File: config.mk
export PLATFORM = asap7
export DESIGN_NAME = clock_controller
export DESIGN_NICKNAME = d
export VERILOG_FILES = /design/src/rtl/clock_controller.sv
export SDC_FILE = /design/constraint.sdc
export NUM_CORES = 1
export LEC_CHECK = 0
export BUFFER_PORTS_ARGS = -buffer_cell BUFx2_ASAP7_75t_R
export CORE_ASPECT_RATIO = 0.8
export CORE_MARGIN = 0.5
export CORE_UTILIZATION = 30
export CORNER = TC
export CTS_BUF_LIST = BUFx4_ASAP7_75t_R BUFx8_ASAP7_75t_R
export DETAILED_ROUTE_END_ITERATION = 6
export PLACE_DENSITY = 0.61
export SETUP_SLACK_MARGIN = 30.0
export SYNTH_ARGS = -nofsm -noshare
export SYNTH_HDL_FRONTEND = slang
export SYNTH_SLANG_ARGS = --single-unit
File: constraint.sdc
# times in ps, capacitances in fF
create_clock -name clk_in -period 290 [get_ports clk_in]
set_input_delay 14.5 -clock clk_in [delete_from_list [all_inputs] [get_ports clk_in]]
set_output_delay 14.5 -clock clk_in [all_outputs]
set_load 10 [all_outputs]
File: src/rtl/clock_controller.sv
// Clock-enable controller: free-run / single-step / halt CPU clocking from an async divided tick.
// Optional step-button debouncer enabled by defining CLOCK_CONTROLLER_DEBOUNCE_EN.
module clock_controller #(
  parameter int unsigned DEBOUNCE_CYCLES = 500_000
) (
  input  logic        clk_in,
  input  logic        reset,
  input  logic        tick_in,
  input  logic        run_mode,
  input  logic        step_btn,
  input  logic        halt,
  output logic        clk_en,
  output logic        halted,
  output logic        step_pending,
  output logic [15:0] en_count
);

  localparam int unsigned CNT_W = 16;

  typedef enum logic [1:0] {
    IDLE     = 2'd0,
    RUN      = 2'd1,
    STEP_ARM = 2'd2,
    HALTED   = 2'd3
  } state_e;

  if (DEBOUNCE_CYCLES == 0) begin : g_cfg_check
    $error("DEBOUNCE_CYCLES must be at least 1");
  end

  state_e             state_q, state_d;
  logic               tick_s1_q, tick_s2_q, tick_prev_q;
  logic               run_s1_q, run_s2_q;
  logic               btn_s1_q, btn_s2_q, btn_prev_q;
  logic               btn_level;
  logic               tick_rise;
  logic               step_press;
  logic               clk_en_d;
  logic               clk_en_q, halted_q, step_pending_q;
  logic [CNT_W-1:0]   en_count_q;

  // Two-flop synchronizers plus previous-value flops for edge detection
  always_ff @(posedge clk_in or negedge reset) begin
    if (!reset) begin
      tick_s1_q   <= 1'b0;
      tick_s2_q   <= 1'b0;
      tick_prev_q <= 1'b0;
      run_s1_q    <= 1'b0;
      run_s2_q    <= 1'b0;
      btn_s1_q    <= 1'b0;
      btn_s2_q    <= 1'b0;
      btn_prev_q  <= 1'b0;
    end else begin
      tick_s1_q   <= tick_in;
      tick_s2_q   <= tick_s1_q;
      tick_prev_q <= tick_s2_q;
      run_s1_q    <= run_mode;
      run_s2_q    <= run_s1_q;
      btn_s1_q    <= step_btn;
      btn_s2_q    <= btn_s1_q;
      btn_prev_q  <= btn_level;
    end
  end

`ifdef CLOCK_CONTROLLER_DEBOUNCE_EN
  localparam int unsigned DB_W = (DEBOUNCE_CYCLES > 1) ? $clog2(DEBOUNCE_CYCLES) : 1;

  logic [DB_W-1:0] db_cnt_q, db_cnt_d;
  logic            btn_level_q, btn_level_d;

  // Accept a new level only after it has differed for DEBOUNCE_CYCLES straight cycles
  always_comb begin
    db_cnt_d    = '0;
    btn_level_d = btn_level_q;
    if (btn_s2_q != btn_level_q) begin
      if (db_cnt_q == DB_W'(DEBOUNCE_CYCLES - 1)) begin
        btn_level_d = btn_s2_q;
      end else begin
        db_cnt_d = db_cnt_q + DB_W'(1);
      end
    end
  end

  always_ff @(posedge clk_in or negedge reset) begin
    if (!reset) begin
      db_cnt_q    <= '0;
      btn_level_q <= 1'b0;
    end else begin
      db_cnt_q    <= db_cnt_d;
      btn_level_q <= btn_level_d;
    end
  end

  assign btn_level = btn_level_q;
`else
  assign btn_level = btn_s2_q;
`endif

  assign tick_rise  = tick_s2_q & ~tick_prev_q;
  assign step_press = btn_level & ~btn_prev_q;

  always_ff @(posedge clk_in or negedge reset) begin
    if (!reset) begin
      state_q <= IDLE;
    end else begin
      state_q <= state_d;
    end
  end

  // Next-state: halt overrides everything; HALTED is left only through reset
  always_comb begin
    state_d = state_q;
    if (halt) begin
      state_d = HALTED;
    end else begin
      unique case (state_q)
        IDLE: begin
          if (run_s2_q) begin
            state_d = RUN;
          end else if (step_press) begin
            state_d = STEP_ARM;
          end
        end
        RUN: begin
          if (!run_s2_q) begin
            state_d = IDLE;
          end
        end
        STEP_ARM: begin
          if (run_s2_q) begin
            state_d = RUN;
          end else if (tick_rise) begin
            state_d = IDLE;
          end
        end
        HALTED: state_d = HALTED;
        default: state_d = IDLE;
      endcase
    end
  end

  // Enable pulse: suppressed on mode-change cycles and whenever halt is requested
  always_comb begin
    clk_en_d = 1'b0;
    if (!halt) begin
      unique case (state_q)
        RUN:      clk_en_d = run_s2_q & tick_rise;
        STEP_ARM: clk_en_d = ~run_s2_q & tick_rise;
        default:  clk_en_d = 1'b0;
      endcase
    end
  end

  always_ff @(posedge clk_in or negedge reset) begin
    if (!reset) begin
      clk_en_q       <= 1'b0;
      halted_q       <= 1'b0;
      step_pending_q <= 1'b0;
      en_count_q     <= '0;
    end else begin
      clk_en_q       <= clk_en_d;
      halted_q       <= (state_d == HALTED);
      step_pending_q <= (state_d == STEP_ARM);
      if (clk_en_d) begin
        en_count_q <= en_count_q + CNT_W'(1);
      end
    end
  end

  assign clk_en       = clk_en_q;
  assign halted       = halted_q;
  assign step_pending = step_pending_q;
  assign en_count     = en_count_q;

endmodule

Word level (Yosys, flattened, before mapping)
Index checks and enable logic that the tools add are counted.

Add/subtract/negate cells: 1. Eq/ne operators: 5. Mux-type cells: 9. Bitwise operators: 7. Reduce and logical (&&, ||, !) cells: 1.

Operator list (number): $add 16x1->16 const B (1); $mux 2 (6); $eq 2x2->1 const B (4); $pmux 2 s4 (1); $and 1x1->1 (4); $not 1->1 (3); $eq 2x1->1 const B (1); $logic_not 2->1 (1); $pmux 1 s2 (1); $mux 1 (1).

Register bits after elaboration: 29. Bits of input ports: 6.

Longest topological paths before layout
Gate-level depths: netlist of run 1.

Word-level depth: 7. Gate-level depth with buffers: 6.

Least setup slack after synthesis of run 1
No wires, ideal clock.

Path type: reg2reg. Start point: register state_q[1]. End point: register en_count_q[14] (netlist: en_count[14]). Data arrival time: 225.7 ps. Data required time: 263.8 ps. Path slack: 38.1 ps. Stages on the path, launching flop included: 7. Buffers on the path: 1. Clock period less this slack: 251.9 ps. Cells stage by stage: DFFASRHQNx1 -> INVx2 -> OR3x1 -> AO211x2 -> BUFx6f -> OR5x1 -> XNOR2x1.

Word-level cells in the longest chain between the ends: 3.

Ends and longest elaborated chain: start, declared (line 31) `state_e state_q, state_d;`; start signal, assigned (line 106) `state_q <= state_d;`; $eq 2x2->1 / $eq 2x1->1 (equally long branches) (line 146) `unique case (state_q)`; $pmux 1 s2 (*) (line 146); $mux 1 (*) (line 145) `if (!halt) begin`; end signal, assigned (line 165) `en_count_q <= en_count_q + CNT_W'(1);`; end, declared (line 40) `logic [CNT_W-1:0] en_count_q;`.

Every way passes the cells marked *; elsewhere a longest branch is shown, timed or not. A chain may end at the register's enable or synchronous reset.

Worst setup path in the final report of run 1
Start point: register state_q[0]. End point: register en_count_q[9] (netlist: en_count[9]).

Same word-level chain as after synthesis.

==> results of run 1 <==
==> flip-flops by register name, summed over array words and instances, names as in the netlist <==
register	flops
step_pending	1
tick_s1_q	1
halted	1
run_s2_q	1
state_q	2
en_count	16
btn_level	1
btn_s1_q	1
tick_prev_q	1
btn_prev_q	1
tick_s2_q	1
clk_en	1
run_s1_q	1
==> kinds of logic (layout without fill, tap and decap cells) <==
family | after synthesis | after routing
AOI/OAI and AO/OA | 7 | 8
buffers and inverters | 32 | 79
DFF | 29 | 29
xor gates and xnor gates | 14 | 14
other | 1 | 29
and+or+nand+nor | 31 | 31
==> what timing repair did <==
item / CTS / global route
pin swaps: 0 / 3
hold buffers: 15 / 0
setup buffers: 1 / 2
endpoints found under the hold margin: 36 / 0
endpoints found under the setup margin: 1 / 1
gates cloned: 0 / 1
==> layout by cell type, fill, tap and decap left out, drive strengths merged <==
master | netlist | layout
XNOR2 | 14 | 14
OR5 | 3 | 3
OAI21 | 1 | 1
NAND2 | 1 | 1
OR3 | 13 | 13
DFFASRHQN | 29 | 29
AO211 | 1 | 2
INV | 30 | 30
BUF | 2 | 49
AOI211 | 1 | 1
AND3 | 1 | 1
OR4 | 6 | 6
NOR2 | 2 | 2
TIEHI | 1 | 29
AO21 | 4 | 4
AND2 | 2 | 2
AND4 | 1 | 1
OR2 | 2 | 2
==> metrics by stage <==
stage,area (um^2),cells,hold slack [ps],utilization,total power [mW]
2_1_floorplan,19.9,142,-6.66,-,0.130
3_3_place_gp,23.0,216,19.9,0.374,0.138
3_5_place_dp,23.0,216,20.0,0.374,0.139
4_1_cts,24.9,239,3.17,0.406,0.227
5_1_grt,25.4,242,3.57,0.413,0.234
6_report,25.4,242,3.50,0.413,0.226
==> final timing paths <==
kind	startpoint	endpoint	slack, ps	cells after the start
max reg2reg	state_q[0]	en_count[9]	34	5
max in group asynchronous	reset	tick_s1_q	217	5
max	state_q[0]	en_count[9]	34	5
min reg2reg	run_s1_q	run_s2_q	46	1
min in group asynchronous	reset	run_s2_q	15	5
min	halt	halted	3	4
==> layout make-up <==
class,count,area [um^2],share of cell area
tap,52,1.52,0.0598
clock buffer,7,0.787,0.0311
multi-input combinational,53,6.36,0.251
sequential,29,11.0,0.434
tie,29,1.27,0.0500
inverter,30,1.33,0.0523
timing repair buffer,42,3.11,0.122
==> worst max-delay path, stage by stage (launching register included) <==
cell	delay, ps
DFFASRHQNx1	71
INVx1	13
OR3x1	42
AO211x2	35
OR5x1	48
XNOR2x2	31
==> power by group <==
group          switching (mW)  internal [mW]
clock                  0.0373         0.0485
sequential            0.00473         0.0965
combinational          0.0267         0.0122
==> per-layer routing <==
layer	GRT usage	up-vias
M7	0	-
M6	0	0
M5	0.0165	0
M4	0.0265	15
M3	0.0926	52
M2	0.108	643
M1	-	471
==> out/results.ini, run 1 <==
[timing]
fin_ws_ps = 34.0
timing.final.crit_share = 0.883
report.final.slew_viol_count = 0
hold_viol_final = 0
fmax_mhz = 3910
worst_clock_skew_ps = 3.18
worst_slew_pin_slew_ps = 121
period_needed_ps = 256
setup_viol = 0
fin_setup_tns_ps = 0
rsz0062_at_grt = true
slew_headroom = 0.622

[min_path]
hold_class = in2reg

[cts]
cts.sinks = 29
clk_pin_slew_ps = 19
cts_repair_resize_count = 0
cts_buffer_depth = 2
htreeDepth = 2
clkLatencyLatePin_ps = 53
cts_buffers = 5
root_buffer = BUFx4
cts_tree = built

[routing]
vias_per_cell = 4.88
wl_um = 291
drtIter0Drc = 14
dr.pass1.iters = 3
drc = 0
drt-wirelength-per-cell_um = 1.20
wl_m4_um = 18
wl_m2_um = 124
final_antenna_net_count = 0
vias = 1181
wl_m3_um = 141
highest_layer = M5

[place]
port_buffers = 24
pre_cts_slack_ps = 32.9
hpwl_um = 198
place_congestion = 0.478

[global_route]
grt_pass1_vias = 1192
overflow = 0
global_route.usage.total = 0.0496
grt_pass1_wl_um = 498
grt_max_degree = 28

[floorplanning]
dieArea_um2 = 79.2
rows = 26
fp.coreArea_um2 = 61.4
fp.dieW_um = 9.83
die_h_um = 8.06
start_util = 0.305
io_pins = 25

[yosys]
synth-compound-area-share = 0.0468
syn_area_per_cell_um2 = 0.164
yosys.area_share.simple = 0.155
netlist_instances = 114
ys_seq_area_frac = 0.588
synth_common_cells = DFFASRHQNx1, INVx1, OR3x1
synth-xor-area-share = 0.125
synth_cell_types = 21
synth_comb_area_leader = simple AND/OR/NAND/NOR gates
yosys_register_bits = 29
yosysWarnings = 1
ys.flop_type = DFFASRHQNx1
synth.area.top_cells = DFFASRHQNx1, INVx1, XNOR2x1
yosys.area.top_type = DFFASRHQNx1
async_flop_share = 1.00
synthAdderAreaFrac = 0
synth_area_um2 = 18.7
netlist.area_leader.share = 0.588

[job]
drv_cap = 0

[setup_path]
endpoint_kind = register
worstSetupPathType = reg2reg
cp_max_fo = 6
arrival_ps = 294
cp-start-kind = register
cp.required_ps = 328

[layout]
areaGrowthSynthToFinish_pct = 35.5
fin_nets = 196
drive_gt1_frac = 0.332
fillers = 308
diodes = 0

[power]
power_density_nw_per_um2 = 8910
ir_worst_vdd_mv = 2.20
leakagePower_nw = 15.5

[run_status]
outcome = finished, final reports clean

No activity file was read; power rests on OpenSTA's default activity.
==> inputs of run 2 (changes only) <==
--- a/config.mk
+++ b/config.mk
@@ -5,14 +5,16 @@
 export SDC_FILE = /design/constraint.sdc
 export NUM_CORES = 1
 export LEC_CHECK = 0
-export BUFFER_PORTS_ARGS = -buffer_cell BUFx2_ASAP7_75t_R
+export BUFFER_PORTS_ARGS = -buffer_cell BUFx4_ASAP7_75t_R
+export CELL_PAD_IN_SITES_DETAIL_PLACEMENT = 0
+export CELL_PAD_IN_SITES_GLOBAL_PLACEMENT = 2
 export CORE_ASPECT_RATIO = 0.8
 export CORE_MARGIN = 0.5
 export CORE_UTILIZATION = 30
 export CORNER = TC
 export CTS_BUF_LIST = BUFx4_ASAP7_75t_R BUFx8_ASAP7_75t_R
 export DETAILED_ROUTE_END_ITERATION = 6
-export PLACE_DENSITY = 0.61
+export PLACE_DENSITY = 0.77
 export SETUP_SLACK_MARGIN = 30.0
 export SYNTH_ARGS = -nofsm -noshare
 export SYNTH_HDL_FRONTEND = slang
==> run 2 against run 1 <==
  * Non-clock buffer count fell by 3
  * Clock-buffer cell count did not move
  * Critical path depth stayed put
  * Sequential cell count stayed put
  * Cell area is 2.5% higher
  * Combinational power is 5.1% higher
  * Global-route usage grew 0.16 points
  * Clock power is 12% higher
==> out/results.ini, run 2 (same netlist as run 1, synthesis figures left out) <==
[job]
drv_cap = 0  ; unchanged

[place]
hpwl_um = 208  ; was 198 um
place_congestion = 0.502  ; was 0.478
port_buffers = 24  ; unchanged
dp_cells = 216  ; unchanged

[routing]
wl_um = 304  ; was 291 um
vias_per_cell = 5.19  ; was 4.88
drt-wirelength-per-cell_um = 1.27  ; was 1.20 um
drc = 0  ; unchanged
drtIter0Drc = 40  ; was 14
wl_m2_um = 125  ; was 124 um
wl_m3_um = 152  ; was 141 um
vias = 1245  ; was 1181
dr.pass1.iters = 2  ; was 3
final_antenna_net_count = 0  ; unchanged
wl_m4_um = 19  ; was 18 um

[cts]
clk_pin_slew_ps = 20  ; was 19 ps
cts_tree = built  ; unchanged
cts.sinks = 29  ; unchanged
cts_buffers = 5  ; unchanged
cts_buffer_depth = 2  ; unchanged
clkLatencyLatePin_ps = 53  ; about the same
root_buffer = BUFx4  ; unchanged
htreeDepth = 2  ; unchanged

[floorplanning]
start_util = 0.305  ; unchanged
fp.coreArea_um2 = 61.4  ; unchanged
dieArea_um2 = 79.2  ; unchanged
io_pins = 25  ; unchanged
fp.dieW_um = 9.83  ; unchanged
die_h_um = 8.06  ; unchanged
rows = 26  ; unchanged

[power]
leakagePower_nw = 17.2  ; was 15.5 nW
combPwrFrac = 0.171  ; was 0.172
ir_worst_vdd_mv = 2.02  ; was 2.20 mV
switching_share = 0.306  ; was 0.304
power_frac_clock = 0.405  ; was 0.380
p_int_uw = 166  ; was 157 uW
power_frac_seq = 0.424  ; was 0.448
power_uw = 239  ; was 226 uW
power_density_nw_per_um2 = 9180  ; was 8910 nW/um^2
net-switching-power_uw = 73.1  ; was 68.8 uW

[global_route]
grt_pass1_wl_um = 514  ; was 498 um
global_route.usage.total = 0.0511  ; was 0.0496
grt_max_degree = 30  ; was 28
grt_pass1_vias = 1183  ; was 1192
overflow = 0  ; unchanged

[run_status]
outcome = finished, final reports clean  ; unchanged

[setup_path]
endpoint_kind = register  ; unchanged
arrival_ps = 295  ; was 294 ps
cp-start-kind = register  ; unchanged
cp_max_fo = 6  ; unchanged
cp.required_ps = 328  ; about the same
worstSetupPathType = reg2reg  ; unchanged

[timing]
timing.hold.ws_ps = 1.43  ; was 3.50 ps
fin_setup_tns_ps = 0  ; unchanged
worst_clock_skew_ps = 2.95  ; was 3.18 ps
setup_viol = 0  ; unchanged
rsz0062_at_grt = true  ; unchanged
hold_viol_final = 0  ; unchanged
timing.final.crit_share = 0.889  ; was 0.883
slew_headroom = 0.593  ; was 0.622
worst_slew_pin_slew_ps = 130  ; was 121 ps
report.final.slew_viol_count = 0  ; unchanged
period_needed_ps = 258  ; was 256 ps
fmax_mhz = 3880  ; was 3910 MHz

[layout]
fillers = 317  ; was 308
diodes = 0  ; unchanged
layout_common_cells = INVx1, DFFASRHQNx1, TIEHIx1, BUFx4, OR3x1  ; was BUFx2, INVx1, DFFASRHQNx1, TIEHIx1, OR3x1
fin_nets = 193  ; was 196
largest_reg_flops = 16  ; unchanged
stdcell_count = 240  ; was 242
drive_gt1_frac = 0.330  ; was 0.332
areaGrowthSynthToFinish_pct = 39.0  ; was 35.5%
utilization = 0.423  ; was 0.413

[min_path]
hold_class = in2reg  ; unchanged

-- run 2: cell type report --
type                       count  area [um^2]  share of cell area
sequential                    29         11.0               0.423
tap                           52         1.52              0.0583
tie                           29         1.27              0.0488
inverter                      30         1.33              0.0510
clock buffer                   7        0.860              0.0331
timing repair buffer          39         3.60               0.139
multi-input combinational     53         6.37               0.245
clock inverter                 1       0.0583             0.00224
-- run 2: final timing paths --
kind | startpoint | endpoint | slack (ps) | depth (start not counted)
min | tick_in | tick_s1_q | 1 | 3
max in group asynchronous | reset | en_count[12] | 242 | 3
max | run_s2_q | en_count[9] | 32 | 5
min in group asynchronous | reset | btn_s1_q | 16 | 3
min reg2reg | tick_s1_q | tick_s2_q | 46 | 1
max reg2reg | run_s2_q | en_count[9] | 32 | 5
-- run 2: critical path, stage by stage, from the launching register on --
cell         delay, ps
DFFASRHQNx1         69
INVx1               17
OR3x1               39
AO211x2             35
OR5x1               50
XNOR2x2             31
-- run 2: layer usage --
metal	GRT usage	vias up	part of all wire
M4	0.0224	15	0.063
M6	0	0	0
M2	0.113	702	0.41
M3	0.0973	63	0.50
M1	-	465	-
M7	0	-	0
M5	0.0176	0	0.026
-- run 2: power by group through the flow --
stage | Clock (mW) | Sequential, mW | Combinational [mW]
floorplan | 0 | 0.102 | 0.0275
global placement | 0 | 0.103 | 0.0381
detailed placement | 0 | 0.104 | 0.0383
CTS | 0.0977 | 0.101 | 0.0406
global route | 0.101 | 0.102 | 0.0425
finish | 0.0966 | 0.101 | 0.0409
-- run 2: per-stage QoR --
step           worst slack, ps  instance area, um^2
2_1_floorplan             38.1                 19.9
3_3_place_gp              34.8                 23.7
3_5_place_dp              31.4                 23.7
4_1_cts                   31.5                 25.8
5_1_grt                   27.7                 26.0
6_report                  32.3                 26.0
-- run 2: what timing repair did --
item,4_1_cts,5_1_grt
pin swaps,3,2
gates resized for setup,0,1
hold buffers,9,2
gates cloned,1,0
setup endpoints to repair,1,4
setup buffers,4,0
endpoints found under the hold margin,36,2
==> inputs of run 3 (changes only) <==
--- a/config.mk
+++ b/config.mk
@@ -5,7 +5,6 @@
 export SDC_FILE = /design/constraint.sdc
 export NUM_CORES = 1
 export LEC_CHECK = 0
-export BUFFER_PORTS_ARGS = -buffer_cell BUFx4_ASAP7_75t_R
 export CELL_PAD_IN_SITES_DETAIL_PLACEMENT = 0
 export CELL_PAD_IN_SITES_GLOBAL_PLACEMENT = 2
 export CORE_ASPECT_RATIO = 0.8
@@ -14,8 +13,10 @@
 export CORNER = TC
 export CTS_BUF_LIST = BUFx4_ASAP7_75t_R BUFx8_ASAP7_75t_R
 export DETAILED_ROUTE_END_ITERATION = 6
-export PLACE_DENSITY = 0.77
+export DONT_BUFFER_PORTS = 1
+export PLACE_DENSITY = 0.71
 export SETUP_SLACK_MARGIN = 30.0
+export SKIP_LAST_GASP = 1
 export SYNTH_ARGS = -nofsm -noshare
 export SYNTH_HDL_FRONTEND = slang
 export SYNTH_SLANG_ARGS = --single-unit
==> run 3 against run 2 <==
  * Setup slack worse by 0.055 ps
  * Core utilization shrank 2.0 points
  * Global-route usage grew 0.23 points
  * Combinational power fell by 5.9%
  * Die area unchanged
  * Maximum frequency about the same
  * Wire length increased by 3.3%
  * Clock skew fell by 0.15 ps
==> out/results.ini, run 3 (same netlist as run 1, synthesis figures left out) <==
[place]
port_buffers = 0  ; was 24
hpwl_um = 216  ; was 208 um
dp_cells = 201  ; was 216
postPlaceCellArea_um2 = 22.0  ; was 23.7 um^2
place_congestion = 0.491  ; was 0.502
pre_cts_slack_ps = 28.4  ; was 31.4 ps

[timing]
worst_clock_skew_ps = 2.79  ; was 2.95 ps
report.final.slew_viol_count = 0  ; unchanged
fin_setup_tns_ps = 0  ; unchanged
timing.hold.ws_ps = 4.25  ; was 1.43 ps
hold_viol_final = 0  ; unchanged
slew_headroom = 0.653  ; was 0.593
rsz0062_at_grt = true  ; unchanged
period_needed_ps = 258  ; about the same
fmax_mhz = 3880  ; about the same
timing.final.crit_share = 0.889  ; about the same
fin_ws_ps = 32.2  ; was 32.3 ps
worst_slew_pin_slew_ps = 111  ; was 130 ps
setup_viol = 0  ; unchanged

[setup_path]
timing.critical_path.from = run_s2_q  ; unchanged
r2r_slack_ps = 32  ; about the same
cp_max_fo = 11  ; was 6
r2r-start = run_s2_q  ; unchanged
worstSetupPathType = reg2reg  ; unchanged
endpoint_kind = register  ; unchanged
slowest_stage = DFFASRHQNx1  ; unchanged
crit_chain = INVx1, OR3x1, AO211x2, OR5x1, XNOR2x2  ; unchanged
r2r_end = en_count[9]  ; unchanged
arrival_ps = 294  ; was 295 ps
cp.required_ps = 326  ; was 328 ps
cp-start-kind = register  ; unchanged
max_stage_delay_ps = 65  ; was 69 ps
reg2reg_depth = 5  ; unchanged

[layout]
diodes = 0  ; unchanged
areaGrowthSynthToFinish_pct = 32.4  ; was 39.0%
finalInstanceArea_um2 = 24.8  ; was 26.0 um^2
layout_common_cells = INVx1, DFFASRHQNx1, TIEHIx1, BUFx2, BUFx3  ; was INVx1, DFFASRHQNx1, TIEHIx1, BUFx4, OR3x1
largest_reg_flops = 16  ; unchanged
drive_gt1_frac = 0.302  ; was 0.330
stdcell_count = 234  ; was 240
fin_nets = 188  ; was 193

[floorplanning]
fp.dieW_um = 9.83  ; unchanged
dieArea_um2 = 79.2  ; unchanged
fp.coreArea_um2 = 61.4  ; unchanged
rows = 26  ; unchanged
start_util = 0.305  ; unchanged
io_pins = 25  ; unchanged
die_h_um = 8.06  ; unchanged

[routing]
drc = 0  ; unchanged
final_antenna_net_count = 0  ; unchanged
dr.pass1.iters = 2  ; unchanged
vias = 1230  ; was 1245
wl_m4_um = 24  ; was 19 um
drtIter0Drc = 16  ; was 40
vias_per_cell = 5.26  ; was 5.19
wl_m2_um = 118  ; was 125 um
wl_m3_um = 159  ; was 152 um
drt-wirelength-per-cell_um = 1.34  ; was 1.27 um
wl_um = 314  ; was 304 um

[power]
ir_worst_vdd_mv = 1.66  ; was 2.02 mV
power_density_nw_per_um2 = 9110  ; was 9180 nW/um^2
leakagePower_nw = 15.2  ; was 17.2 nW

[cts]
htreeDepth = 2  ; unchanged
cts_tree = built  ; unchanged
cts_repair_resize_count = 0  ; unchanged
cts_buffer_depth = 2  ; unchanged
clk_pin_slew_ps = 18  ; was 20 ps
cts.sinks = 29  ; unchanged
root_buffer = BUFx4  ; unchanged
clkLatencyLatePin_ps = 53  ; about the same
cts_buffers = 5  ; unchanged

[job]
drv_cap = 0  ; unchanged

[global_route]
global_route.usage.total = 0.0534  ; was 0.0511
grt_max_degree = 19  ; was 30
grt_pass1_wl_um = 523  ; was 514 um
grt_pass1_vias = 1131  ; was 1183
overflow = 0  ; unchanged

[min_path]
hold_depth = 3  ; unchanged
hold_class = in2reg  ; unchanged
worstHoldStart = halt  ; was tick_in
min_to = clk_en  ; was tick_s1_q

[run_status]
outcome = finished, final reports clean  ; unchanged

-- run 3: cell types whose count changed in the layout (fill, tap and decap cells not counted) --
cell,change
INVx2,-1
AO211x2,-1
OR3x2,-1
OR3x1,+1
BUFx3,+10
BUFx8,-1
BUFx4,-23
BUFx2,+10
-- run 3: worst max path at each step --
| stage | depth (start not counted) | end | slack (ps) |
|---|---|---|---|
| finish | 5 | en_count[9] | 32 |
| global route | 5 | en_count[9] | 28 |
| CTS | 5 | en_count[9] | 32 |
| detailed placement | 5 | en_count[9] | 28 |
| global placement | 5 | en_count[9] | 34 |
| floorplan | 6 | en_count[14] | 38 |
-- run 3: where the power goes --
part,internal (mW),switching [mW]
Clock,0.0486,0.0376
Combinational,0.0119,0.0266
Sequential,0.0965,0.00462
Total,0.157,0.0688
-- run 3: timing repair --
item,4_1_cts,5_1_grt
setup endpoints to repair,1,2
hold buffers,21,0
setup buffers,2,3
hold endpoints to repair,36,0
-- run 3: area by class of cell --
type / count / area [um^2]
clock buffers: 7 / 0.787
fillers: 320 / 36.6
inverters: 30 / 1.33
multi-input cells: 52 / 6.12
flip-flops and latches: 29 / 11.0
well taps: 52 / 1.52
tie cells: 29 / 1.27
repair buffers: 35 / 2.76
-- run 3: through the flow --
| step | util | power, mW |
|---|---|---|
| 2_1_floorplan | - | 0.130 |
| 3_3_place_gp | 0.359 | 0.134 |
| 3_5_place_dp | 0.359 | 0.134 |
| 4_1_cts | 0.399 | 0.228 |
| 5_1_grt | 0.403 | 0.234 |
| 6_report | 0.403 | 0.226 |
-- run 3: layer usage --
metal	GRT usage	part of all wire
M4	0.0276	0.076
M6	0	0
M2	0.107	0.38
M7	0	0
M3	0.106	0.51
M5	0.0208	0.035
-- run 3: worst max-delay path: cells and delay by family, from the launching register on --
kind | cells | cell delay (ps)
buffers and inverters | 1 | 16
AOI/OAI and AO/OA | 1 | 39
and+or+nand+nor | 2 | 89
xor gates and xnor gates | 1 | 31
DFF | 1 | 65
